Note: the PDK is modified. The flow below ran on ASAP7 with modified .lib files, in which the cells' delays, pin capacitances and power were randomly rescaled. The results are therefore not those of the original ASAP7. The other PDK files (.lef, .gds, wire RC) are unchanged.

## config.mk

```make
export PLATFORM = asap7
export DESIGN_NAME = eds_frame_seq
export DESIGN_NICKNAME = d
export VERILOG_FILES = /design/src/rtl/eds_frame_pkg.sv /design/src/rtl/eds_unit_tick.sv /design/src/rtl/eds_frame_seq.sv
export SDC_FILE = /design/constraint.sdc
export NUM_CORES = 1
export LEC_CHECK = 0
export ABC_AREA = 1
export BC_NLDM_LIB_FILES = /design/modified/asap7sc7p5t_AO_RVT_FF_nldm_211120.lib /design/modified/asap7sc7p5t_INVBUF_RVT_FF_nldm_220122.lib /design/modified/asap7sc7p5t_OA_RVT_FF_nldm_211120.lib /design/modified/asap7sc7p5t_SIMPLE_RVT_FF_nldm_211120.lib /design/modified/asap7sc7p5t_SEQ_RVT_FF_nldm_220123.lib
export BUFFER_PORTS_ARGS = -buffer_cell BUFx3_ASAP7_75t_R
export CAP_MARGIN = 5
export CORE_MARGIN = 1.2
export CORE_UTILIZATION = 46
export CORNER = BC
export DETAILED_ROUTE_END_ITERATION = 10
export GPL_TIMING_DRIVEN = 0
export PLACE_DENSITY = 0.66
export SLEW_MARGIN = 10
export SYNTH_ARGS = -nofsm -noshare
export SYNTH_HDL_FRONTEND = slang
export SYNTH_SLANG_ARGS = --single-unit
```

## constraint.sdc

```tcl
# times in ps, capacitances in fF
create_clock -name clk_i -period 260 [get_ports clk_i]
set_input_delay 39 -clock clk_i [delete_from_list [all_inputs] [get_ports clk_i]]
set_output_delay 39 -clock clk_i [all_outputs]
set_load 1 [all_outputs]
```

## src/rtl/eds_frame_pkg.sv

```systemverilog
// Shared types and constants for the EDS frame sequencer.
package eds_frame_pkg;

  typedef enum logic [1:0] {
    IDLE = 2'd0,
    HOLD = 2'd1,
    GAP  = 2'd2
  } state_t;

  // Default unit length: 1 ms at 100 MHz.
  localparam int unsigned UNIT_MS = 100000;

  // Prescaler width for a given unit length (never narrower than one bit).
  function automatic int unsigned presc_width(input int unsigned cycles);
    if (cycles < 32'd2) begin
      return 32'd1;
    end else begin
      return $clog2(cycles);
    end
  endfunction

  localparam int unsigned UNIT_MS_W = presc_width(UNIT_MS);

endpackage

```

## src/rtl/eds_unit_tick.sv

```systemverilog
// Unit-tick prescaler: counts clock cycles and pulses tick once per unit.
// The clear input restarts the unit so every HOLD/GAP entry starts aligned.
module eds_unit_tick
  import eds_frame_pkg::*;
#(
  parameter int unsigned UNIT_CYCLES = UNIT_MS
) (
  input  logic clk_i,
  input  logic rst_i,
  input  logic clr,
  output logic tick
);

  localparam int unsigned PW = presc_width(UNIT_CYCLES);
  localparam logic [PW-1:0] PRESC_LAST = PW'(UNIT_CYCLES - 1);
  localparam logic [PW-1:0] PRESC_ZERO = {PW{1'b0}};
  localparam logic [PW-1:0] PRESC_ONE  = PW'(1);

  logic [PW-1:0] presc_r;

  // Prescaler: cleared on request, wraps to zero after the last cycle of a unit.
  always_ff @(posedge clk_i) begin
    if (rst_i) begin
      presc_r <= PRESC_ZERO;
    end else if (clr) begin
      presc_r <= PRESC_ZERO;
    end else if (presc_r == PRESC_LAST) begin
      presc_r <= PRESC_ZERO;
    end else begin
      presc_r <= presc_r + PRESC_ONE;
    end
  end

  assign tick = (presc_r == PRESC_LAST);

endmodule

```

## src/rtl/eds_frame_seq.sv

```systemverilog
// EDS frame sequencer: edge-triggered, programmable hold/gap/repeat
// frame-enable generator with abort and status outputs.
module eds_frame_seq
  import eds_frame_pkg::*;
#(
  parameter int unsigned CH_NUM      = 3,
  parameter int unsigned UNIT_CYCLES = UNIT_MS,
  parameter int unsigned HOLD_W      = 32,
  parameter int unsigned REP_W       = 16
) (
  input  logic              clk_i,
  input  logic              rst_i,
  input  logic              eds_frame_en_i,
  input  logic [CH_NUM-1:0] eds_frame_sel_i,
  input  logic [HOLD_W-1:0] eds_frame_hold_i,
  input  logic [HOLD_W-1:0] eds_frame_gap_i,
  input  logic [REP_W-1:0]  eds_frame_rep_i,
  input  logic              eds_abort_i,
  output logic [CH_NUM-1:0] eds_frame_sel_o,
  output logic              eds_frame_en_o,
  output logic              eds_frame_busy_o,
  output logic              eds_frame_done_o,
  output logic [REP_W-1:0]  eds_frame_cnt_o
);

  localparam logic [HOLD_W-1:0] HOLD_ZERO = {HOLD_W{1'b0}};
  localparam logic [HOLD_W-1:0] HOLD_ONE  = HOLD_W'(1);
  localparam logic [REP_W-1:0]  REP_ZERO  = {REP_W{1'b0}};
  localparam logic [REP_W-1:0]  REP_ONE   = REP_W'(1);
  localparam logic [CH_NUM-1:0] SEL_ZERO  = {CH_NUM{1'b0}};

  state_t            state_r;
  logic              en_d_r;
  logic              arm_r;
  logic [HOLD_W-1:0] hold_r;
  logic [HOLD_W-1:0] gap_r;
  logic [REP_W-1:0]  rep_r;
  logic [HOLD_W-1:0] unit_r;

  logic              tick_s;
  logic              clr_s;
  logic              start_s;
  logic              accept_s;
  logic              hold_last_s;
  logic              gap_last_s;
  logic              last_frame_s;
  logic [REP_W-1:0]  cnt_inc_s;

  // arm_r blocks a level that was already high across reset from starting a run.
  assign start_s  = eds_frame_en_i & ~en_d_r & arm_r;
  assign accept_s = start_s & (|eds_frame_sel_i) & (eds_frame_hold_i != HOLD_ZERO)
                    & ~eds_abort_i;

  assign cnt_inc_s    = eds_frame_cnt_o + REP_ONE;
  assign hold_last_s  = tick_s & (unit_r == (hold_r - HOLD_ONE));
  // A zero gap still yields one low cycle: GAP is left on its first cycle.
  assign gap_last_s   = (gap_r == HOLD_ZERO) | (tick_s & (unit_r == (gap_r - HOLD_ONE)));
  assign last_frame_s = (rep_r != REP_ZERO) & (cnt_inc_s == rep_r);

  // Prescaler clear: held in IDLE, pulsed on every HOLD/GAP exit so each entry starts at zero.
  always_comb begin
    clr_s = 1'b1;
    case (state_r)
      IDLE:    clr_s = 1'b1;
      HOLD:    clr_s = eds_abort_i | hold_last_s;
      GAP:     clr_s = eds_abort_i | gap_last_s;
      default: clr_s = 1'b1;
    endcase
  end

  eds_unit_tick #(
    .UNIT_CYCLES(UNIT_CYCLES)
  ) u_tick (
    .clk_i (clk_i),
    .rst_i (rst_i),
    .clr   (clr_s),
    .tick  (tick_s)
  );

  // Sequencer FSM with registered outputs, start-edge register and programming latches.
  always_ff @(posedge clk_i) begin
    if (rst_i) begin
      state_r          <= IDLE;
      en_d_r           <= 1'b0;
      arm_r            <= ~eds_frame_en_i;
      hold_r           <= HOLD_ZERO;
      gap_r            <= HOLD_ZERO;
      rep_r            <= REP_ZERO;
      unit_r           <= HOLD_ZERO;
      eds_frame_sel_o  <= SEL_ZERO;
      eds_frame_en_o   <= 1'b0;
      eds_frame_busy_o <= 1'b0;
      eds_frame_done_o <= 1'b0;
      eds_frame_cnt_o  <= REP_ZERO;
    end else begin
      en_d_r           <= eds_frame_en_i;
      arm_r            <= arm_r | ~eds_frame_en_i;
      eds_frame_done_o <= 1'b0;
      case (state_r)
        IDLE: begin
          if (accept_s) begin
            eds_frame_sel_o  <= eds_frame_sel_i;
            hold_r           <= eds_frame_hold_i;
            gap_r            <= eds_frame_gap_i;
            rep_r            <= eds_frame_rep_i;
            unit_r           <= HOLD_ZERO;
            eds_frame_cnt_o  <= REP_ZERO;
            eds_frame_en_o   <= 1'b1;
            eds_frame_busy_o <= 1'b1;
            state_r          <= HOLD;
          end else begin
            eds_frame_en_o   <= 1'b0;
            eds_frame_busy_o <= 1'b0;
          end
        end
        HOLD: begin
          if (eds_abort_i) begin
            eds_frame_en_o   <= 1'b0;
            eds_frame_busy_o <= 1'b0;
            state_r          <= IDLE;
          end else if (hold_last_s) begin
            eds_frame_cnt_o <= cnt_inc_s;
            eds_frame_en_o  <= 1'b0;
            unit_r          <= HOLD_ZERO;
            if (last_frame_s) begin
              eds_frame_busy_o <= 1'b0;
              eds_frame_done_o <= 1'b1;
              state_r          <= IDLE;
            end else begin
              state_r <= GAP;
            end
          end else if (tick_s) begin
            unit_r <= unit_r + HOLD_ONE;
          end else begin
            unit_r <= unit_r;
          end
        end
        GAP: begin
          if (eds_abort_i) begin
            eds_frame_busy_o <= 1'b0;
            state_r          <= IDLE;
          end else if (gap_last_s) begin
            eds_frame_en_o <= 1'b1;
            unit_r         <= HOLD_ZERO;
            state_r        <= HOLD;
          end else if (tick_s) begin
            unit_r <= unit_r + HOLD_ONE;
          end else begin
            unit_r <= unit_r;
          end
        end
        default: begin
          eds_frame_en_o   <= 1'b0;
          eds_frame_busy_o <= 1'b0;
          state_r          <= IDLE;
        end
      endcase
    end
  end

endmodule

```

## asap7_excerpts/config.mk

```make
# Excerpt of asap7/config.mk
# The design's config.mk overrides what is set with ?=.
export DONT_USE_CELLS          = *x1p*_ASAP7* *xp*_ASAP7*
export DONT_USE_CELLS          += SDF* ICG*
export IO_PLACER_H             ?= M4
export IO_PLACER_V             ?= M5
export MIN_ROUTING_LAYER       ?= M2
export MIN_CLK_ROUTING_LAYER   ?= M4
export MAX_ROUTING_LAYER       ?= M7
```

## asap7_excerpts/tech.lef

```lef
# Excerpt of asap7/lef/asap7_tech_1x_201209.lef
LAYER M2
  TYPE ROUTING ;
  DIRECTION HORIZONTAL ;
  WIDTH 0.018 ;
  PITCH 0.045 0.036 ;
END M2
LAYER M3
  TYPE ROUTING ;
  DIRECTION VERTICAL ;
  PITCH 0.036 ;
  WIDTH 0.018 ;
END M3
LAYER M4
  TYPE ROUTING ;
  DIRECTION HORIZONTAL ;
  PITCH 0.048 ;
  WIDTH 0.024 ;
END M4
LAYER M5
  TYPE ROUTING ;
  DIRECTION VERTICAL ;
  PITCH 0.048 ;
  WIDTH 0.024 ;
END M5
LAYER M6
  TYPE ROUTING ;
  DIRECTION HORIZONTAL ;
  PITCH 0.064 ;
  WIDTH 0.032 ;
END M6
LAYER M7
  TYPE ROUTING ;
  DIRECTION VERTICAL ;
  PITCH 0.064 ;
  WIDTH 0.032 ;
  TYPE ROUTING ;
  DIRECTION VERTICAL ;
END M7
# Excerpt of asap7/lef/asap7sc7p5t_28_R_1x_220121a.lef
SITE asap7sc7p5t
  CLASS CORE ;
  SIZE 0.054 BY 0.270 ;
END asap7sc7p5t
```

## asap7_excerpts/setRC.tcl

```tcl
# Excerpt of asap7/setRC.tcl
# Resistance in kohm and capacitance in fF, per um of wire. Final timing uses extracted values instead.
set_layer_rc -layer M2 -resistance 4.62311E-02 -capacitance 1.84542E-01
set_layer_rc -layer M3 -resistance 3.63251E-02 -capacitance 1.53955E-01
set_layer_rc -layer M4 -resistance 2.03083E-02 -capacitance 1.89434E-01
set_layer_rc -layer M5 -resistance 1.93005E-02 -capacitance 1.71593E-01
set_layer_rc -layer M6 -resistance 1.18619E-02 -capacitance 1.76146E-01
set_layer_rc -layer M7 -resistance 1.25311E-02 -capacitance 1.47030E-01
set_wire_rc -signal -resistance 3.23151E-02 -capacitance 1.73323E-01
set_wire_rc -clock -resistance 5.13971E-02 -capacitance 1.44549E-01
```

## asap7_excerpts/modified/cells.lib

```liberty
/* modified .lib: these are not the original PDK's values */
/* Excerpt of the modified library that the flow read. It holds, for a selection of cell families,
   the type with the most total area after synthesis of run 1. Some cells of the worst setup path
   after synthesis of run 1 are included. Some of that path's arcs have their delay table, with only
   the index points near the path's slews and loads. The other tables are samples, cut to their
   first index points. Units and nominal conditions, the same in each file, are given once. Other
   cells, attributes and tables are omitted. */
/* /design/modified/asap7sc7p5t_AO_RVT_FF_nldm_211120.lib (modified) */
library (asap7sc7p5t_AO_RVT_FF_nldm_211120) {
  delay_model : table_lookup;
  capacitive_load_unit (1,ff);
  leakage_power_unit : "1pW";
  time_unit : "1ps";
  voltage_unit : "1V";
  nom_voltage : 0.77;
  lu_table_template (delay_template_7x7_x1) {
    variable_1 : input_net_transition;
    variable_2 : total_output_net_capacitance;
  }
  cell (AOI21x1_ASAP7_75t_R) {
    area : 0.11664;
    leakage_power () {
      value : 113.918;
    }
    pin (Y) {
      direction : output;
      function : "(!A1 * !B) + (!A2 * !B)";
      max_capacitance : 23.04;
      timing () {
        related_pin : "A2";
        timing_sense : negative_unate;
        timing_type : combinational;
        cell_rise (delay_template_7x7_x1) {
          index_1 ("5, 10, 20");
          index_2 ("1.44, 2.88, 5.76");
          values ( \
            "6.79532, 9.46015, 14.7243", \
            "7.67722, 10.3398, 15.6015", \
            "9.19087, 12.0693, 17.383" \
          );
        }
      }
    }
    pin (A1) {
      direction : input;
      capacitance : 1.07862;
    }
    pin (A2) {
      direction : input;
      capacitance : 0.9481;
    }
    pin (B) {
      direction : input;
      capacitance : 1.08021;
    }
  }
}
/* /design/modified/asap7sc7p5t_INVBUF_RVT_FF_nldm_220122.lib (modified) */
library (asap7sc7p5t_INVBUF_RVT_FF_nldm_211120) {
  lu_table_template (delay_template_7x7_x1) {
    variable_1 : input_net_transition;
    variable_2 : total_output_net_capacitance;
  }
  cell (BUFx12f_ASAP7_75t_R) {
    area : 0.26244;
    pin (Y) {
      direction : output;
      function : "A";
      max_capacitance : 368.64;
      timing () {
        related_pin : "A";
        timing_sense : positive_unate;
        timing_type : combinational;
        cell_fall (delay_template_7x7_x1) {
          index_1 ("10, 20, 40");
          index_2 ("11.52, 23.04, 46.08");
          values ( \
            "14.6668, 17.4273, 22.2967", \
            "17.5088, 20.2857, 25.1683", \
            "21.6917, 24.5605, 29.5282" \
          );
        }
      }
    }
    pin (A) {
      direction : input;
      capacitance : 2.05538;
    }
  }
  cell (BUFx2_ASAP7_75t_R) {
    area : 0.0729;
    leakage_power () {
      value : 61.7548;
    }
    pin (Y) {
      direction : output;
      function : "A";
      max_capacitance : 92.16;
    }
    pin (A) {
      direction : input;
      capacitance : 0.455863;
    }
  }
  cell (INVx1_ASAP7_75t_R) {
    area : 0.04374;
    leakage_power () {
      value : 25.1145;
    }
    pin (Y) {
      direction : output;
      function : "!A";
      max_capacitance : 46.08;
      timing () {
        related_pin : "A";
        timing_sense : negative_unate;
        timing_type : combinational;
        cell_rise (delay_template_7x7_x1) {
          index_1 ("5, 10");
          index_2 ("0.72, 1.44, 2.88");
          values ( \
            "4.58177, 6.32393, 9.73535", \
            "5.88563, 7.80744, 11.2035" \
          );
        }
      }
    }
    pin (A) {
      direction : input;
      capacitance : 0.731576;
    }
  }
}
/* /design/modified/asap7sc7p5t_OA_RVT_FF_nldm_211120.lib (modified) */
library (asap7sc7p5t_OA_RVT_FF_nldm_211120) {
  lu_table_template (delay_template_7x7_x1) {
    variable_1 : input_net_transition;
    variable_2 : total_output_net_capacitance;
  }
  cell (OA21x2_ASAP7_75t_R) {
    area : 0.10206;
    leakage_power () {
      value : 129.048;
    }
    pin (Y) {
      direction : output;
      function : "(A1 * B) + (A2 * B)";
      max_capacitance : 92.16;
    }
    pin (A1) {
      direction : input;
      capacitance : 0.500869;
    }
    pin (A2) {
      direction : input;
      capacitance : 0.525277;
    }
    pin (B) {
      direction : input;
      capacitance : 0.51542;
    }
  }
  cell (OAI21x1_ASAP7_75t_R) {
    area : 0.11664;
    pin (Y) {
      direction : output;
      function : "(!A1 * !A2) + (!B)";
      max_capacitance : 46.08;
      timing () {
        related_pin : "A2";
        timing_sense : negative_unate;
        timing_type : combinational;
        cell_fall (delay_template_7x7_x1) {
          index_1 ("5, 10");
          index_2 ("0.72, 1.44, 2.88");
          values ( \
            "4.78975, 5.94773, 8.21785", \
            "5.49111, 6.72585, 9.00799" \
          );
        }
      }
    }
    pin (A1) {
      direction : input;
      capacitance : 1.00376;
    }
    pin (A2) {
      direction : input;
      capacitance : 0.873925;
    }
    pin (B) {
      direction : input;
      capacitance : 1.1169;
    }
  }
}
/* /design/modified/asap7sc7p5t_SIMPLE_RVT_FF_nldm_211120.lib (modified) */
library (asap7sc7p5t_SIMPLE_RVT_FF_nldm_250407) {
  lu_table_template (delay_template_7x7) {
    variable_1 : input_net_transition;
    variable_2 : total_output_net_capacitance;
  }
  power_lut_template (power_template_7x7) {
    variable_1 : input_transition_time;
    variable_2 : total_output_net_capacitance;
  }
  cell (AND2x4_ASAP7_75t_R) {
    area : 0.1458;
    pin (Y) {
      direction : output;
      function : "(A * B)";
      max_capacitance : 184.32;
      timing () {
        related_pin : "A";
        timing_sense : positive_unate;
        timing_type : combinational;
        cell_rise (delay_template_7x7) {
          index_1 ("10, 20");
          index_2 ("2.88, 5.76");
          values ( \
            "11.199, 13.0483", \
            "12.4582, 14.3183" \
          );
        }
      }
    }
    pin (A) {
      direction : input;
      capacitance : 1.22984;
    }
    pin (B) {
      direction : input;
      capacitance : 1.18516;
    }
  }
  cell (AND3x1_ASAP7_75t_R) {
    area : 0.08748;
    cell_leakage_power : 59.3237;
    leakage_power () {
      value : 59.3237;
    }
    pin (Y) {
      direction : output;
      function : "(A * B * C)";
      max_capacitance : 46.08;
    }
    pin (A) {
      direction : input;
      capacitance : 0.712121;
    }
    pin (B) {
      direction : input;
      capacitance : 0.667567;
    }
    pin (C) {
      direction : input;
      capacitance : 0.703505;
    }
  }
  cell (NAND2x1_ASAP7_75t_R) {
    area : 0.08748;
    cell_leakage_power : 49.6555;
    leakage_power () {
      value : 49.6555;
    }
    pin (Y) {
      direction : output;
      function : "(!A) + (!B)";
      max_capacitance : 46.08;
      internal_power () {
        related_pin : "B";
        rise_power (power_template_7x7) {
          index_1 ("5, 10, 20");
          index_2 ("0.72, 1.44, 2.88");
          values ( \
            "0.147625, 0.161402, 0.174008", \
            "0.134643, 0.146596, 0.160499", \
            "0.130053, 0.137204, 0.146797" \
          );
        }
      }
    }
    pin (A) {
      direction : input;
      capacitance : 1.12214;
    }
    pin (B) {
      direction : input;
      capacitance : 1.12377;
    }
  }
  cell (NAND2x2_ASAP7_75t_R) {
    area : 0.1458;
    pin (Y) {
      direction : output;
      function : "(!A) + (!B)";
      max_capacitance : 92.16;
      timing () {
        related_pin : "A";
        timing_sense : negative_unate;
        timing_type : combinational;
        cell_rise (delay_template_7x7) {
          index_1 ("10, 20");
          index_2 ("1.44, 2.88");
          values ( \
            "8.03981, 9.78551", \
            "10.5137, 12.6032" \
          );
        }
      }
    }
    pin (A) {
      direction : input;
      capacitance : 2.18305;
    }
    pin (B) {
      direction : input;
      capacitance : 2.31063;
    }
  }
  cell (NOR2x1_ASAP7_75t_R) {
    area : 0.08748;
    cell_leakage_power : 38.992;
    leakage_power () {
      value : 38.992;
    }
    pin (Y) {
      direction : output;
      function : "(!A * !B)";
      max_capacitance : 46.08;
      internal_power () {
        related_pin : "B";
        rise_power (power_template_7x7) {
          index_1 ("5, 10, 20");
          index_2 ("0.72, 1.44, 2.88");
          values ( \
            "0.472049, 0.482958, 0.491732", \
            "0.45992, 0.468967, 0.48089", \
            "0.457777, 0.462367, 0.469971" \
          );
        }
      }
    }
    pin (A) {
      direction : input;
      capacitance : 0.926024;
    }
    pin (B) {
      direction : input;
      capacitance : 0.938561;
    }
  }
  cell (NOR2x2_ASAP7_75t_R) {
    area : 0.1458;
    pin (Y) {
      direction : output;
      function : "(!A * !B)";
      max_capacitance : 92.16;
      timing () {
        related_pin : "A";
        timing_sense : negative_unate;
        timing_type : combinational;
        cell_fall (delay_template_7x7) {
          index_1 ("5, 10, 20");
          index_2 ("11.52, 23.04, 46.08");
          values ( \
            "13.8562, 23.6784, 43.2825", \
            "15.0045, 24.8499, 44.4463", \
            "17.3342, 27.1908, 46.824" \
          );
        }
      }
    }
    pin (A) {
      direction : input;
      capacitance : 1.79206;
    }
    pin (B) {
      direction : input;
      capacitance : 1.89259;
    }
  }
  cell (OR4x1_ASAP7_75t_R) {
    area : 0.10206;
    cell_leakage_power : 92.1916;
    leakage_power () {
      value : 92.1916;
    }
    pin (Y) {
      direction : output;
      function : "(A) + (B) + (C) + (D)";
      max_capacitance : 46.08;
      timing () {
        related_pin : "A";
        timing_sense : positive_unate;
        timing_type : combinational;
        cell_rise (delay_template_7x7) {
          index_1 ("5, 10");
          index_2 ("0.72, 1.44");
          values ( \
            "7.55183, 9.11107", \
            "8.63085, 10.192" \
          );
        }
      }
    }
    pin (A) {
      direction : input;
      capacitance : 0.650361;
    }
    pin (B) {
      direction : input;
      capacitance : 0.607509;
    }
    pin (C) {
      direction : input;
      capacitance : 0.606211;
    }
    pin (D) {
      direction : input;
      capacitance : 0.624139;
    }
  }
  cell (XOR2x2_ASAP7_75t_R) {
    area : 0.16038;
    cell_leakage_power : 126.176;
    leakage_power () {
      value : 126.176;
    }
    pin (Y) {
      direction : output;
      function : "(A * !B) + (!A * B)";
      max_capacitance : 92.16;
      timing () {
        related_pin : "A";
        timing_sense : non_unate;
        timing_type : combinational;
        cell_rise (delay_template_7x7) {
          index_1 ("5, 10");
          index_2 ("1.44, 2.88, 5.76");
          values ( \
            "20.4197, 22.705, 26.5953", \
            "21.7168, 24.0057, 27.8952" \
          );
        }
      }
    }
    pin (A) {
      direction : input;
      capacitance : 1.04562;
    }
    pin (B) {
      direction : input;
      capacitance : 1.13583;
    }
  }
}
/* /design/modified/asap7sc7p5t_SEQ_RVT_FF_nldm_220123.lib (modified) */
library (asap7sc7p5t_SEQ_RVT_FF_nldm_220123) {
  lu_table_template (delay_template_7x7) {
    variable_1 : input_net_transition;
    variable_2 : total_output_net_capacitance;
  }
  power_lut_template (passive_power_template_7x1) {
    variable_1 : input_transition_time;
  }
  cell (DFFHQNx1_ASAP7_75t_R) {
    area : 0.2916;
    leakage_power () {
      value : 171.796;
    }
    pin (QN) {
      direction : output;
      function : "IQN";
      max_capacitance : 46.08;
      timing () {
        related_pin : "CLK";
        timing_sense : non_unate;
        timing_type : rising_edge;
        cell_fall (delay_template_7x7) {
          index_1 ("5, 10");
          index_2 ("0.72, 1.44, 2.88");
          values ( \
            "22.2325, 24.6944, 28.6802", \
            "23.2847, 25.7488, 29.7355" \
          );
        }
      }
    }
    pin (CLK) {
      direction : input;
      capacitance : 0.422828;
      internal_power () {
        when : "(!D * !QN)";
        fall_power (passive_power_template_7x1) {
          index_1 ("5, 10");
          values ( \
            "0.693441, 0.687844" \
          );
        }
      }
    }
    pin (D) {
      direction : input;
      capacitance : 0.503293;
    }
    ff (IQN,IQNN) {
      clocked_on : "CLK";
      next_state : "!D";
    }
  }
}
```

The following results are with the modified .lib, not the original.
Word level (Yosys, flattened, before mapping)
Index checks and enable logic that the tools add are counted.
- logic and storage cells: 97
- input port bits: 87
- latch bits: 0
- RAM bits: 0
- register bits after elaboration: 155
- memories kept: 0
- bits in read-only memories: 0
- shift operators: 0
- multiplexer cells: 32
- eq/ne operators: 15
- bitwise gates (word level): 17
- reductions and logical operators: 15
- add/subtract/negate cells: 5
- div/mod/pow operators: 0
- $lt $le $gt $ge: 0
- $mul: 0
- operators with widths (operator ; number):
    32-bit two-way mux ; 6
    32-bit case mux with 3 select lines ; 1
    32-bit equality test ; 2
    32-bit by 1-bit subtractor with 32-bit output (second input constant) ; 2
    16-bit two-way mux ; 3
    32-bit by 1-bit adder with 32-bit output (second input constant) ; 1
    32-bit logical NOT ; 1
    16-bit case mux with 2 select lines ; 1
    32-bit nonzero test ; 1
    17-bit by 1-bit adder with 17-bit output (second input constant) ; 1
    17-bit equality test (second input constant) ; 1
    16-bit by 1-bit adder with 16-bit output (second input constant) ; 1
    16-bit equality test ; 1
    16-bit nonzero test ; 1
    2-bit two-way mux ; 6
    2-bit inequality test (second input constant) ; 6
    1-bit two-way mux ; 11
    3-bit inequality test (second input constant) ; 3
    3-bit AND reduction ; 3
    1-bit AND ; 8
    4-bit AND reduction ; 2
    1-bit case mux with 3 select lines ; 2
    2-bit case mux with 3 select lines ; 1
    3-bit OR reduction ; 2
    other kinds (10) ; 17

Longest topological paths before layout
Gate-level depths: netlist of run 1.
- word-level depth: 8
- mapped depth: 19
- gate-level depth less buffers: 17

By module
Synthesis of run 1 repeated with hierarchy kept, for this count alone.
- cells, all modules: 1617
- area, all modules: 190.444 µm²
- modules (own cells, without submodules) (module ; instances ; area each (µm²) ; seq. area each (µm²) ; cells each):
    eds_frame_seq ; 1 ; 174.304 ; 40.241 ; 1496
    eds_unit_tick ; 1 ; 16.140 ; 4.957 ; 121

Least setup slack after synthesis of run 1
OpenSTA, ideal clock, no wires.
- path kind: flip-flop to flip-flop
- from: register gap_r[1]
- to: register u_tick.presc_r[4]
- buffers on the path: 3
- clock period less this slack: 227.7 ps
- arrival: 217.2 ps
- setup time: 10.5 ps
- setup slack: 32.3 ps
- required time: 249.5 ps
- cell stages (with the launch flop): 18
- path through: DFFHQNx1 -> BUFx6f -> NAND2x2 -> NOR2x2 -> NAND2x2 -> NOR2x2 -> NAND2x2 -> NOR2x1 -> XOR2x2 -> NOR3x1 -> NAND2x1 -> NOR2x1 -> AOI21x1 -> AND2x4 -> OAI21x1 -> BUFx6f -> BUFx12f -> AOI21x1
- cells in the longest elaborated chain, start to end: 7
- ends and longest elaborated chain (element ; line ; source):
    from (decl) ; eds_frame_seq.sv:36 ; logic [HOLD_W-1:0] gap_r;
    from (signal assigned) ; eds_frame_seq.sv:104 ; gap_r <= eds_frame_gap_i;
    32-bit by 1-bit subtractor with 32-bit output ; eds_frame_seq.sv:57 ; assign gap_last_s = (gap_r == HOLD_ZERO) | (tick_s & (unit_r == (gap_r - HOLD_ONE)));
    32-bit equality test ; eds_frame_seq.sv:57 ;
    1-bit AND ; eds_frame_seq.sv:57 ;
    1-bit OR (*) ; eds_frame_seq.sv:57 ;
    1-bit OR (*) ; eds_frame_seq.sv:66 ; GAP: clr_s = eds_abort_i | gap_last_s;
    1-bit case mux with 2 select lines (*) ; eds_frame_seq.sv:63 ; case (state_r)
    3-bit OR reduction (no line) (*) ; -- ;
    to (signal assigned) ; eds_unit_tick.sv:30 ; presc_r <= presc_r + PRESC_ONE;
    to (decl) ; eds_unit_tick.sv:19 ; logic [PW-1:0] presc_r;
Mark *: on every way between the ends. The rest lies on a longest branch, timed or not.
A chain may end at the register's enable or synchronous reset.

Worst setup path in the final report of run 1
- from: register gap_r[4]
- to: register u_tick.presc_r[5]
Same word-level chain as after synthesis.

Cells and area after synthesis of run 1, for the excerpt's cell types
- instances and area (cell ; number ; area of all instances (µm²)):
    DFFHQNx1 ; 155 ; 45.198
    NOR2x1 ; 267 ; 23.357
    NAND2x1 ; 180 ; 15.746
    XOR2x2 ; 81 ; 12.991
    BUFx2 ; 125 ; 9.112
    AOI21x1 ; 77 ; 8.981
    OA21x2 ; 87 ; 8.879
    INVx1 ; 175 ; 7.654
    OAI21x1 ; 53 ; 6.182
    AND3x1 ; 70 ; 6.124
    NAND2x2 ; 13 ; 1.895
    NOR2x2 ; 11 ; 1.604
    OR4x1 ; 10 ; 1.021
    BUFx12f ; 1 ; 0.262
    AND2x4 ; 1 ; 0.146
    other types (22) ; 355 ; 46.117
    total ; 1661 ; 195.270

Cell delays on the worst setup path before layout of run 1
OpenSTA, ideal clock, no wires.
- path kind: flip-flop to flip-flop
- launch clock arrival: 0.0 ps
- arc by arc (cell ; arc ; edges ; input slew (ps) ; load (fF) ; cell delay (ps)):
    DFFHQNx1 ; CLK to QN ; rise to fall ; 0.0 ; 1.05 ; 22.3
    BUFx6f ; A to Y ; fall to fall ; 10.3 ; 5.39 ; 14.0
    NAND2x2 ; B to Y ; fall to rise ; 7.5 ; 3.89 ; 9.2
    NOR2x2 ; A to Y ; rise to fall ; 16.6 ; 13.09 ; 17.9
    NAND2x2 ; B to Y ; fall to rise ; 27.5 ; 4.69 ; 15.2
    NOR2x2 ; B to Y ; rise to fall ; 18.3 ; 5.00 ; 10.3
    NAND2x2 ; A to Y ; fall to rise ; 13.0 ; 2.72 ; 10.4
    NOR2x1 ; B to Y ; rise to fall ; 12.4 ; 1.05 ; 6.2
    XOR2x2 ; A to Y ; fall to rise ; 7.9 ; 1.15 ; 20.7
    NOR3x1 ; B to Y ; rise to fall ; 7.1 ; 1.09 ; 7.3
    NAND2x1 ; A to Y ; fall to rise ; 10.2 ; 0.89 ; 8.6
    NOR2x1 ; A to Y ; rise to fall ; 9.7 ; 0.95 ; 6.5
    AOI21x1 ; A2 to Y ; fall to rise ; 7.2 ; 2.97 ; 10.0
    AND2x4 ; A to Y ; rise to rise ; 16.2 ; 5.53 ; 13.7
    OAI21x1 ; A2 to Y ; rise to fall ; 9.3 ; 1.05 ; 6.0
    BUFx6f ; A to Y ; fall to fall ; 7.9 ; 10.56 ; 15.6
    BUFx12f ; A to Y ; fall to fall ; 11.6 ; 19.44 ; 17.0
    AOI21x1 ; B to Y ; fall to rise ; 12.5 ; 0.50 ; 6.5
- arrival: 217.2 ps
- required time: 249.5 ps
- setup slack: 32.3 ps

The following results are with the modified .lib, not the original.
==> run_results.csv, run 1 <==
group,metric,value,unit
run_status,outcome,"finished, final reports clean",
clock_tree,htreeDepth,4,
synthesis,synthArstFlopShare,0,%
clock_tree,cts_resized,0,
timing,fin_worst_skew,4.91,ps
timing,tightest_slew,52.4,ps
synthesis,synth_cell_types,37,
layout,syn2layout_area_growth,11.9,%
die,die-height,23.0,um
global_routing,grt_max_degree,17,
synthesis,synth_seq_area_share,23.1,%
layout,nets,1942,
layout,fin_util,52.6,%
critical_path,critPathCaptureType,"register",
synthesis,synth_comb_area_leader,"simple AND/OR/NAND/NOR gates",
place,gp_congestion,0.622,
clock_tree,clock_latency,59,ps
timing,slew_viol_final,0,
routing,wl_per_cell,2.22,um
routing,first_iter_violations,193,
critical_path,cp_data_arrival_time,305,ps
place,dp_slack,9.31,ps
place,placed_cell_area,209,um^2
synthesis,synthSimpleGateAreaFrac,38.5,%
clock_tree,path_clk_slew,11,ps
critical_path,cp_data_required_time,312,ps
layout,drive_gt1_share,37.1,%
synthesis,ys_seq_elements,155,
timing,finalSetupViolations,0,
synthesis,syn_nets,1748,
routing,via_per_inst,6.95,
place,io_buffers,107,
routing,drt.antenna.violating_nets,0,
die,io_pins,109,
routing,totalWireLength,4480,um
timing,clock.fmax,3.95,GHz
synthesis,netlist_instances,1661,
place,hpwl,3660,um
synthesis,synth.largest_area_cell,"DFFHQNx1",
clock_tree,cts_tree,"built",
synthesis,netlist_top_cells_area,"DFFHQNx1 23%, NOR2x1 12%, NAND2x1 8.1%, XOR2x2 6.7%, NOR3x1 5.3%",
routing,remaining_drc_errors,0,
routing,wl_m3,2200,um
synthesis,synthXorXnorAreaFrac,9.75,%
critical_path,path_class,"register to register",
global_routing,grtUsageTotal,10.2,%
synthesis,yosys_most_used_dff,"DFFHQNx1",
synthesis,yosysWarnings,1,
die,core_area,416,um^2
global_routing,grt_pass1_wl,6780,um
timing,worst_slack,6.85,ps
clock_tree,ctsLongestPathBuffers,2,
die,fp-row-count,75,
clock_tree,clock-root-buffer,"BUFx4",
synthesis,synthDominantCellAreaShare,23.1,%
synthesis,syn_area_per_cell,0.118,um^2
routing,vias,14027,
clock_tree,cts_buffers,17,
routing,m2Wirelength,1830,um
power_and_ir_drop,ir_drop,0.00334,V
critical_path,crit_fanout,10,
routing,drt_pass1_iterations,4,
place,numPlacedInstances,1918,
critical_path,startpoint_type,"register",
layout,final_area,219,um^2
clock_tree,cts.sinks,155,
routing,route.m4.wl,297,um
timing,rsz0062_at_grt,"no",
layout,final_cells,2018,
die,dieArea,529,um^2
synthesis,synth-adder-area-share,0,%
timing,final.setup.tns,0,ps
global_routing,grt_pass1_vias,12870,
timing,fin_crit_sh,97.4,%
power_and_ir_drop,p_leak,135,nW
worst_hold_path,hold_class,"input port to register",
die,dieWidth,23.0,um
power_and_ir_drop,power.density,11300,nW/um^2
timing,maxSlewHeadroom,83.6,%
synthesis,synth_area,195,um^2
layout,diodes,0,
timing,hold_viol,0,
run,cap_violations,0,
timing,period_needed,253,ps
synthesis,synth_compound_area_share,18.5,%
global_routing,grt_overflow,0,
die,start_util,47.0,%
## path summary, 6_finish.rpt
kind | from | endpoint | slack, ps | cells past startpoint
setup / recovery | gap_r[4] | u_tick.presc_r[5] | 7 | 17
hold / removal | eds_frame_hold_i[21] | hold_r[21] | 7 | 3
setup reg to reg | gap_r[4] | u_tick.presc_r[5] | 7 | 17
hold reg to reg | eds_frame_cnt_o[14] | eds_frame_cnt_o[14] | 31 | 2
## cell families after synthesis
logic type | after synthesis
XOR/XNOR | 118
buffers and inverters | 326
AO/OA/AOI/OAI | 318
AND/OR/NAND/NOR | 744
flip-flops | 155
## flip-flops by register name, indices dropped and copies added, names as in the netlist, 2 cells and up
register / cells
eds_frame_cnt_o: 16
rep_r: 16
gap_r: 32
unit_r: 32
state_r: 2
eds_frame_sel_o: 3
hold_r: 32
u_tick.presc_r: 17
## synth_stat cells, types with 32 or more instances
master	instances
AND2x2	57
AND3x1	70
AO21x1	35
AOI21x1	77
BUFx2	125
DFFHQNx1	155
INVx1	175
NAND2x1	180
NAND3x1	32
NOR2x1	267
NOR3x1	65
OA211x2	45
OA21x2	87
OAI21x1	53
XOR2x2	81
## where the power goes
group	switching, mW	internal [mW]
Clock	0.333	0.253
Combinational	0.580	0.362
Sequential	0.0300	0.909
Total	0.944	1.52
## per-layer routing
layer / up-vias / GRT usage (%) / part of all wire [%]
M7: - / 0 / 0
M6: 0 / 0 / 0
M5: 0 / 3.05 / 3.4
M4: 110 / 2.61 / 6.6
M3: 564 / 20.7 / 49
M2: 7674 / 23.4 / 41
M1: 5679 / - / -
## cell type report
class	count	area (um^2)
multi-input cells	1180	130
clock buffers	19	3.60
plain buffers	150	12.0
repair buffers	175	14.3
clock inverters	13	0.933
inverters	176	7.71
fillers	2299	197
flip-flops and latches	155	45.2
well taps	150	4.37
## through the flow
stage                     power, mW  hold slack [ps]
after global routing           2.56           0.0365
after detailed placement       1.89             31.0
final                          2.47             6.50
after CTS                      2.47            0.127
after floorplan                1.75             29.3
after global placement         1.88             30.2
## repair_timing
action | in CTS | in global routing
endpoints found under the hold margin | 43 | 26
hold buffers | 40 | 26
setup buffers | 0 | 2
setup endpoints to repair | 0 | 4
## placed cells by master (no fill, tap or decap), drive strengths merged
cell type,Yosys,routed
OAI22,1,1
OR5,1,1
AND2,58,58
AND5,5,5
XNOR2,29,29
AO31,2,2
NAND2,193,193
INV,176,189
OA211,45,45
AO21,35,35
XOR2,89,89
NOR3,70,70
OR4,10,10
BUF,150,344
OAI21,53,53
OA21,87,87
AND3,71,71
DFFHQN,155,155
AOI21,77,77
OR2,3,3
OR3,3,3
AOI211,16,16
NOR2,278,278
AND4,20,20
AOI22,2,2
NAND3,32,32
## critical path: stages (launching register included)
cell and delay (ps):
DFFHQNx1 23, BUFx3 15, NAND2x1 17, NOR2x1 15, NAND2x2 16, NOR2x2 12, NAND2x2 11, NOR2x1 7
XOR2x2 21, NOR3x1 7, NAND2x1 9, NOR2x1 7, AOI21x1 13, AND2x4 15, OAI21x1 8, BUFx6f 16
BUFx12f 17, AOI21x1 7
Power figures use the tool's default switching activity.
==> run 2, diff against run 1 <==
--- a/config.mk
+++ b/config.mk
@@ -5,7 +5,6 @@
 export SDC_FILE = /design/constraint.sdc
 export NUM_CORES = 1
 export LEC_CHECK = 0
-export ABC_AREA = 1
 export BC_NLDM_LIB_FILES = /design/modified/asap7sc7p5t_AO_RVT_FF_nldm_211120.lib /design/modified/asap7sc7p5t_INVBUF_RVT_FF_nldm_220122.lib /design/modified/asap7sc7p5t_OA_RVT_FF_nldm_211120.lib /design/modified/asap7sc7p5t_SIMPLE_RVT_FF_nldm_211120.lib /design/modified/asap7sc7p5t_SEQ_RVT_FF_nldm_220123.lib
 export BUFFER_PORTS_ARGS = -buffer_cell BUFx3_ASAP7_75t_R
 export CAP_MARGIN = 5
@@ -13,6 +12,7 @@
 export CORE_UTILIZATION = 46
 export CORNER = BC
 export DETAILED_ROUTE_END_ITERATION = 10
+export GPL_ROUTABILITY_DRIVEN = 1
 export GPL_TIMING_DRIVEN = 0
 export PLACE_DENSITY = 0.66
 export SLEW_MARGIN = 10
==> constraint.sdc (replaced) <==
# times in ps, capacitances in fF
create_clock -name clk_i -period 240 [get_ports clk_i]
set_input_delay 36 -clock clk_i [delete_from_list [all_inputs] [get_ports clk_i]]
set_output_delay 36 -clock clk_i [all_outputs]
set_load 1 [all_outputs]
The following results are with the modified .lib, not the original.
==> run_results.csv, run 2 <==
group,metric,value,unit
synthesis,syn_area_per_cell,0.123,um^2
timing,final.setup.tns,-333,ps
layout,layout_common_cells,"193 x BUFx3, 175 x BUFx2, 148 x DFFHQNx1",
global_routing,grtUsageTotal,11.4,%
layout,multi_input_area,103,um^2
global_routing,grt_max_degree,17,
worst_hold_path,whs_endpoint,"en_d_r",
run_status,outcome,"complete, but fails checks",
synthesis,ys_seq_elements,155,
timing,fin_worst_skew,4.65,ps
layout,nFillCells,1914,
timing,maxSlewHeadroom,81.6,%
global_routing,grt_pass1_wl,6590,um
critical_path,path_class,"register to register",
synthesis,synth_seq_area_share,26.7,%
critical_path,cp_data_required_time,290,ps
layout,nets,1667,
timing,fin_hold_ws,3.60,ps
layout,final_cells,1732,
layout,drive_gt1_share,52.6,%
clock_tree,ctsLongestPathBuffers,2,
power_and_ir_drop,p_leak,139,nW
routing,wl_per_cell,2.56,um
routing,route.m4.wl,424,um
critical_path,r2r_cells,12,
synthesis,synthArstFlopShare,0,%
synthesis,yosys_most_used_dff,"DFFHQNx1",
timing,rsz0062_at_grt,"yes",
run,cap_violations,0,
die,start_util,46.8,%
layout,final_common_cell,"BUFx3",
critical_path,timing.rr.end,"unit_r[21]",
place,io_buffers,107,
clock_tree,clock-root-buffer,"BUFx4",
routing,vias,13601,
routing,remaining_drc_errors,0,
die,dieArea,465,um^2
timing,worst_slack,-11.5,ps
die,die-height,21.6,um
place,hpwl,3320,um
die,dieWidth,21.6,um
clock_tree,clock_latency,57,ps
synthesis,synthDominantCellAreaShare,26.7,%
power_and_ir_drop,power.density,15100,nW/um^2
synthesis,synth_cell_types,44,
layout,regArea,45.3,um^2
critical_path,rrSetupSlack,-12,ps
place,gp_congestion,0.624,
critical_path,startpoint_type,"register",
routing,via_per_inst,7.85,
critical_path,cp_data_arrival_time,301,ps
run_status,violations,"setup timing",
clock_tree,cts_buffers,17,
critical_path,crit_fanout,10,
routing,drt.antenna.violating_nets,0,
routing,m2Wirelength,1640,um
timing,tightest_slew,58.9,ps
global_routing,grt_pass1_vias,12345,
layout,reg_top3,"gap_r x32, hold_r x32, unit_r x32",
place,numPlacedInstances,1620,
worst_hold_path,worstHoldStart,"eds_frame_en_i",
die,core_area,361,um^2
synthesis,netlist_top_cells_area,"DFFHQNx1 27%, BUFx2 8.2%, XNOR2x2 7.6%, OA211x2 7.4%, NAND2x1 4.7%",
layout,fin_util,54.6,%
worst_hold_path,min_path_cells,3,
routing,totalWireLength,4440,um
clock_tree,htreeDepth,4,
synthesis,synth_area,169,um^2
clock_tree,cts.sinks,155,
die,fp-row-count,70,
timing,hold_viol,0,
critical_path,r2r-start,"hold_r[0]",
place,placed_cell_area,183,um^2
routing,wl_m3,2280,um
timing,period_needed,252,ps
synthesis,yosysWarnings,1,
routing,first_iter_violations,315,
clock_tree,path_clk_slew,13,ps
timing,finalSetupViolations,50,
layout,final_area,197,um^2
synthesis,syn_nets,1460,
worst_hold_path,hold_class,"input port to register",
synthesis,synth.top_cells.by_count,"190 x BUFx2, 155 x DFFHQNx1, 107 x OA211x2",
clock_tree,cts_tree,"built",
synthesis,synth.most_common_cell,"BUFx2",
power_and_ir_drop,ir_drop,0.00461,V
timing,slew_viol_final,0,
timing,clock.fmax,3.98,GHz
global_routing,grt_overflow,0,
timing,fin_crit_sh,105,%
critical_path,critPathCaptureType,"register",
layout,syn2layout_area_growth,16.8,%
layout,diodes,0,
synthesis,netlist_instances,1373,
synthesis,synth.largest_area_cell,"DFFHQNx1",
routing,drt_pass1_iterations,5,
die,io_pins,109,
run 2: cell count changes after synthesis, moves of 41 or more:
cell     before  now
AOI21x1      77   16
XOR2x2       81   40
BUFx2       125  190
NAND2x1     180   90
INVx1       175   99
XNOR2x2      29   80
OR3x1         3   45
NOR3x1       65    7
NOR2x1      267   40
OA21x2       87   45
OR2x2         3   48
OAI21x1      53   12
OA211x2      45  107
run 2: kinds of logic after synthesis:
logic type,Yosys count,share of synthesized area [%]
AND/OR/NAND/NOR,508,29.6
XOR/XNOR,120,11.4
buffers and inverters,318,12.8
flip-flops,155,26.7
AO/OA/AOI/OAI,272,19.4
run 2: how the worst max path moves through the flow:
| stage | start | endpoint | slack [ps] | cells past startpoint |
|---|---|---|---|---|
| floorplan | gap_r[16] | unit_r[12] | -9 | 13 |
| global placement | gap_r[14] | unit_r[5] | -29 | 13 |
| detailed placement | gap_r[14] | unit_r[9] | -29 | 13 |
| CTS | hold_r[0] | unit_r[21] | -6 | 11 |
| global route | hold_r[3] | unit_r[21] | -13 | 11 |
| finish | hold_r[0] | unit_r[21] | -12 | 12 |
run 2: timing repair:
| item | 4_1_cts | 5_1_grt |
|---|---|---|
| pin swaps | 53 | 15 |
| gates resized for setup | 68 | 4 |
| endpoints found under the hold margin | 3 | 0 |
| setup endpoints to repair | 69 | 64 |
| gates cloned | 6 | 1 |
| setup buffers | 68 | 19 |
| hold buffers | 3 | 0 |
run 2: through the flow:
step / power [mW] / setup WS (ps)
global route: 3.06 / -13.2
global placement: 2.19 / -29.0
detailed placement: 2.19 / -28.8
CTS: 2.94 / -6.22
finish: 2.98 / -11.5
floorplan: 2.03 / -8.52
run 2: metal layers:
metal / part of all wire [%] / track usage [%] / vias up
M7: 0 / 0 / -
M6: 0.068 / 0 / 0
M5: 2.1 / 1.86 / 2
M4: 9.6 / 2.78 / 120
M3: 51 / 24.5 / 839
M2: 37 / 25.5 / 7441
M1: - / - / 5199
run 2: critical path: stages, from the launching register on:
cell,delay [ps]
DFFHQNx1,27
AND4x2,24
AND4x2,23
BUFx6f,13
AND5x2,16
XNOR2x2,19
AND5x2,22
AND5x2,26
NOR2x2,10
BUFx6f,15
BUFx12f,13
OA21x2,13
AO221x1,15
run 2: final cells by class:
type | instances | share of cell area, %
repair buffers | 204 | 9.38
clock buffers | 20 | 1.84
inverters | 99 | 2.19
well taps | 140 | 2.07
plain buffers | 203 | 8.76
multi-input cells | 900 | 52.4
flip-flops and latches | 155 | 23.0
clock inverters | 11 | 0.451
run 2: where the power goes:
| part | leakage [nW] | switching [mW] | internal [mW] | total, mW |
|---|---|---|---|---|
| clock network | 2.89 | 0.371 | 0.274 | 0.646 |
| logic | 107 | 0.657 | 0.620 | 1.28 |
| registers | 29.4 | 0.0483 | 1.01 | 1.05 |
| total | 139 | 1.08 | 1.90 | 2.98 |
==> run 3, diff against run 2 <==
--- a/config.mk
+++ b/config.mk
@@ -14,7 +14,7 @@
 export DETAILED_ROUTE_END_ITERATION = 10
 export GPL_ROUTABILITY_DRIVEN = 1
 export GPL_TIMING_DRIVEN = 0
-export PLACE_DENSITY = 0.66
+export PLACE_DENSITY = 0.68
 export SLEW_MARGIN = 10
 export SYNTH_ARGS = -nofsm -noshare
 export SYNTH_HDL_FRONTEND = slang
==> constraint.sdc (replaced) <==
# times in ps, capacitances in fF
create_clock -name clk_i -period 220 [get_ports clk_i]
set_input_delay 33 -clock clk_i [delete_from_list [all_inputs] [get_ports clk_i]]
set_output_delay 33 -clock clk_i [all_outputs]
set_load 1 [all_outputs]
The following results are with the modified .lib, not the original.
==> run_results.csv, run 3 (synthesized netlist as in run 2, its figures left out) <==
group,metric,value,unit
power_and_ir_drop,ir_drop,0.00548,V
timing,worst_slack,-33.2,ps
layout,nFillCells,1892,
global_routing,grt_overflow,0,
critical_path,crit_slowest_cell,"DFFHQNx1",
critical_path,cp_data_arrival_time,304,ps
power_and_ir_drop,totalPowerFinal,3.29,mW
clock_tree,path_clk_slew,13,ps
timing,rsz0062_at_grt,"yes",
timing,finalSetupViolations,69,
timing,fin_worst_skew,6.73,ps
die,start_util,46.8,%
clock_tree,htreeDepth,4,
layout,final_common_cell,"BUFx2",
timing,fin_crit_sh,115,%
routing,vias,13692,
layout,fin_util,55.0,%
global_routing,grt_pass1_vias,12259,
timing,slew_viol_final,0,
timing,tightest_slew,62.7,ps
die,fp-row-count,70,
place,hpwl,3310,um
clock_tree,clock_latency,59,ps
critical_path,critPathBufInv,2,
layout,nets,1666,
die,dieArea,465,um^2
routing,totalWireLength,4450,um
layout,drive_gt1_share,52.6,%
clock_tree,ctsLongestPathBuffers,2,
run_status,outcome,"complete, but fails checks",
critical_path,cp_data_required_time,271,ps
power_and_ir_drop,p_leak,139,nW
layout,layout_common_cells,"187 x BUFx2, 174 x BUFx3, 149 x DFFHQNx1",
critical_path,path_cells,"AND4x2 -> AND4x2 -> BUFx6f -> AND4x1 -> OA211x2 -> AND5x2 -> AND5x2 -> NOR2x2 -> OA21x2 -> BUFx12f -> AO211x2",
critical_path,critPathCaptureType,"register",
critical_path,cpPeakStageDelay,29,ps
place,io_buffers,107,
routing,remaining_drc_errors,0,
clock_tree,cts.sinks,155,
clock_tree,cts_tree,"built",
critical_path,path_class,"register to register",
die,core_area,361,um^2
routing,wl_per_cell,2.57,um
place,dp_slack,-46.6,ps
global_routing,grt_max_degree,17,
clock_tree,clock-root-buffer,"BUFx4",
place,gp_congestion,0.623,
run_status,violations,"setup timing",
routing,drt_pass1_iterations,4,
global_routing,grt_pass1_wl,6570,um
layout,syn2layout_area_growth,17.5,%
critical_path,startpoint_type,"register",
timing,period_needed,253,ps
routing,via_per_inst,7.91,
timing,fin_hold_ws,3.10,ps
timing,final.setup.tns,-1931,ps
layout,reg_top3,"gap_r x32, hold_r x32, unit_r x32",
die,io_pins,109,
die,dieWidth,21.6,um
timing,hold_viol,0,
critical_path,cp_top_family,"simple AND/OR/NAND/NOR gates",
die,die-height,21.6,um
timing,clock.fmax,3.95,GHz
clock_tree,cts_buffers,17,
power_and_ir_drop,power.density,16500,nW/um^2
global_routing,grtUsageTotal,11.3,%
run,cap_violations,0,
routing,drt.antenna.violating_nets,0,
critical_path,crit_fanout,10,
worst_hold_path,hold_class,"input port to register",
layout,diodes,0,
timing,maxSlewHeadroom,80.4,%
routing,first_iter_violations,347,
run 3: layout make-up:
class	instances	area [um^2]	share of cell area [%]
multi-input cells	900	104	52.2
repair buffers	204	18.8	9.46
clock buffers	18	3.48	1.75
clock inverters	14	1.46	0.734
plain buffers	202	17.5	8.80
flip-flops and latches	155	45.3	22.8
inverters	99	4.33	2.18
well taps	140	4.08	2.06
run 3: power by group:
part | switching, mW | total, mW | internal (mW) | leakage, nW
registers | 0.0536 | 1.15 | 1.10 | 29.3
logic | 0.719 | 1.39 | 0.675 | 107
clock network | 0.437 | 0.740 | 0.303 | 3.06
total | 1.21 | 3.29 | 2.08 | 139
run 3: routing by layer:
metal  part of all wire [%]  routed length (um)  vias up  track usage [%]
M4                       10                 447      139             3.10
M7                        0                   0        -                0
M2                       37                1630     7484             25.7
M3                       51                2260      871             24.0
M5                      2.5                 111        0             2.08
M1                        -                   -     5198                -
M6                        0                   0        0                0
run 3: path summary, 6_finish.rpt:
| kind | start | end | slack, ps | cells after the start |
|---|---|---|---|---|
| setup / recovery | hold_r[3] | unit_r[13] | -33 | 11 |
| hold / removal | eds_frame_rep_i[12] | rep_r[12] | 3 | 3 |
| setup reg to reg | hold_r[3] | unit_r[13] | -33 | 11 |
| hold reg to reg | u_tick.presc_r[0] | u_tick.presc_r[0] | 32 | 1 |
run 3: what timing repair did:
action	CTS	global route
pin swaps	50	13
endpoints found under the hold margin	6	9
setup buffers	48	26
gates cloned	8	1
hold buffers	7	9
gates resized for setup	46	20
setup endpoints to repair	69	70
run 3: metrics by stage:
step                      std cells  instance area (um^2)
after floorplan                1373                   170
after global placement         1620                   184
after detailed placement       1620                   184
after CTS                      1698                   195
after global routing           1732                   199
final                          1732                   199
run 3: tightest hold or removal path, stage by stage:
cell     delay, ps
BUFx3            9
OA211x2         16
BUFx2           12
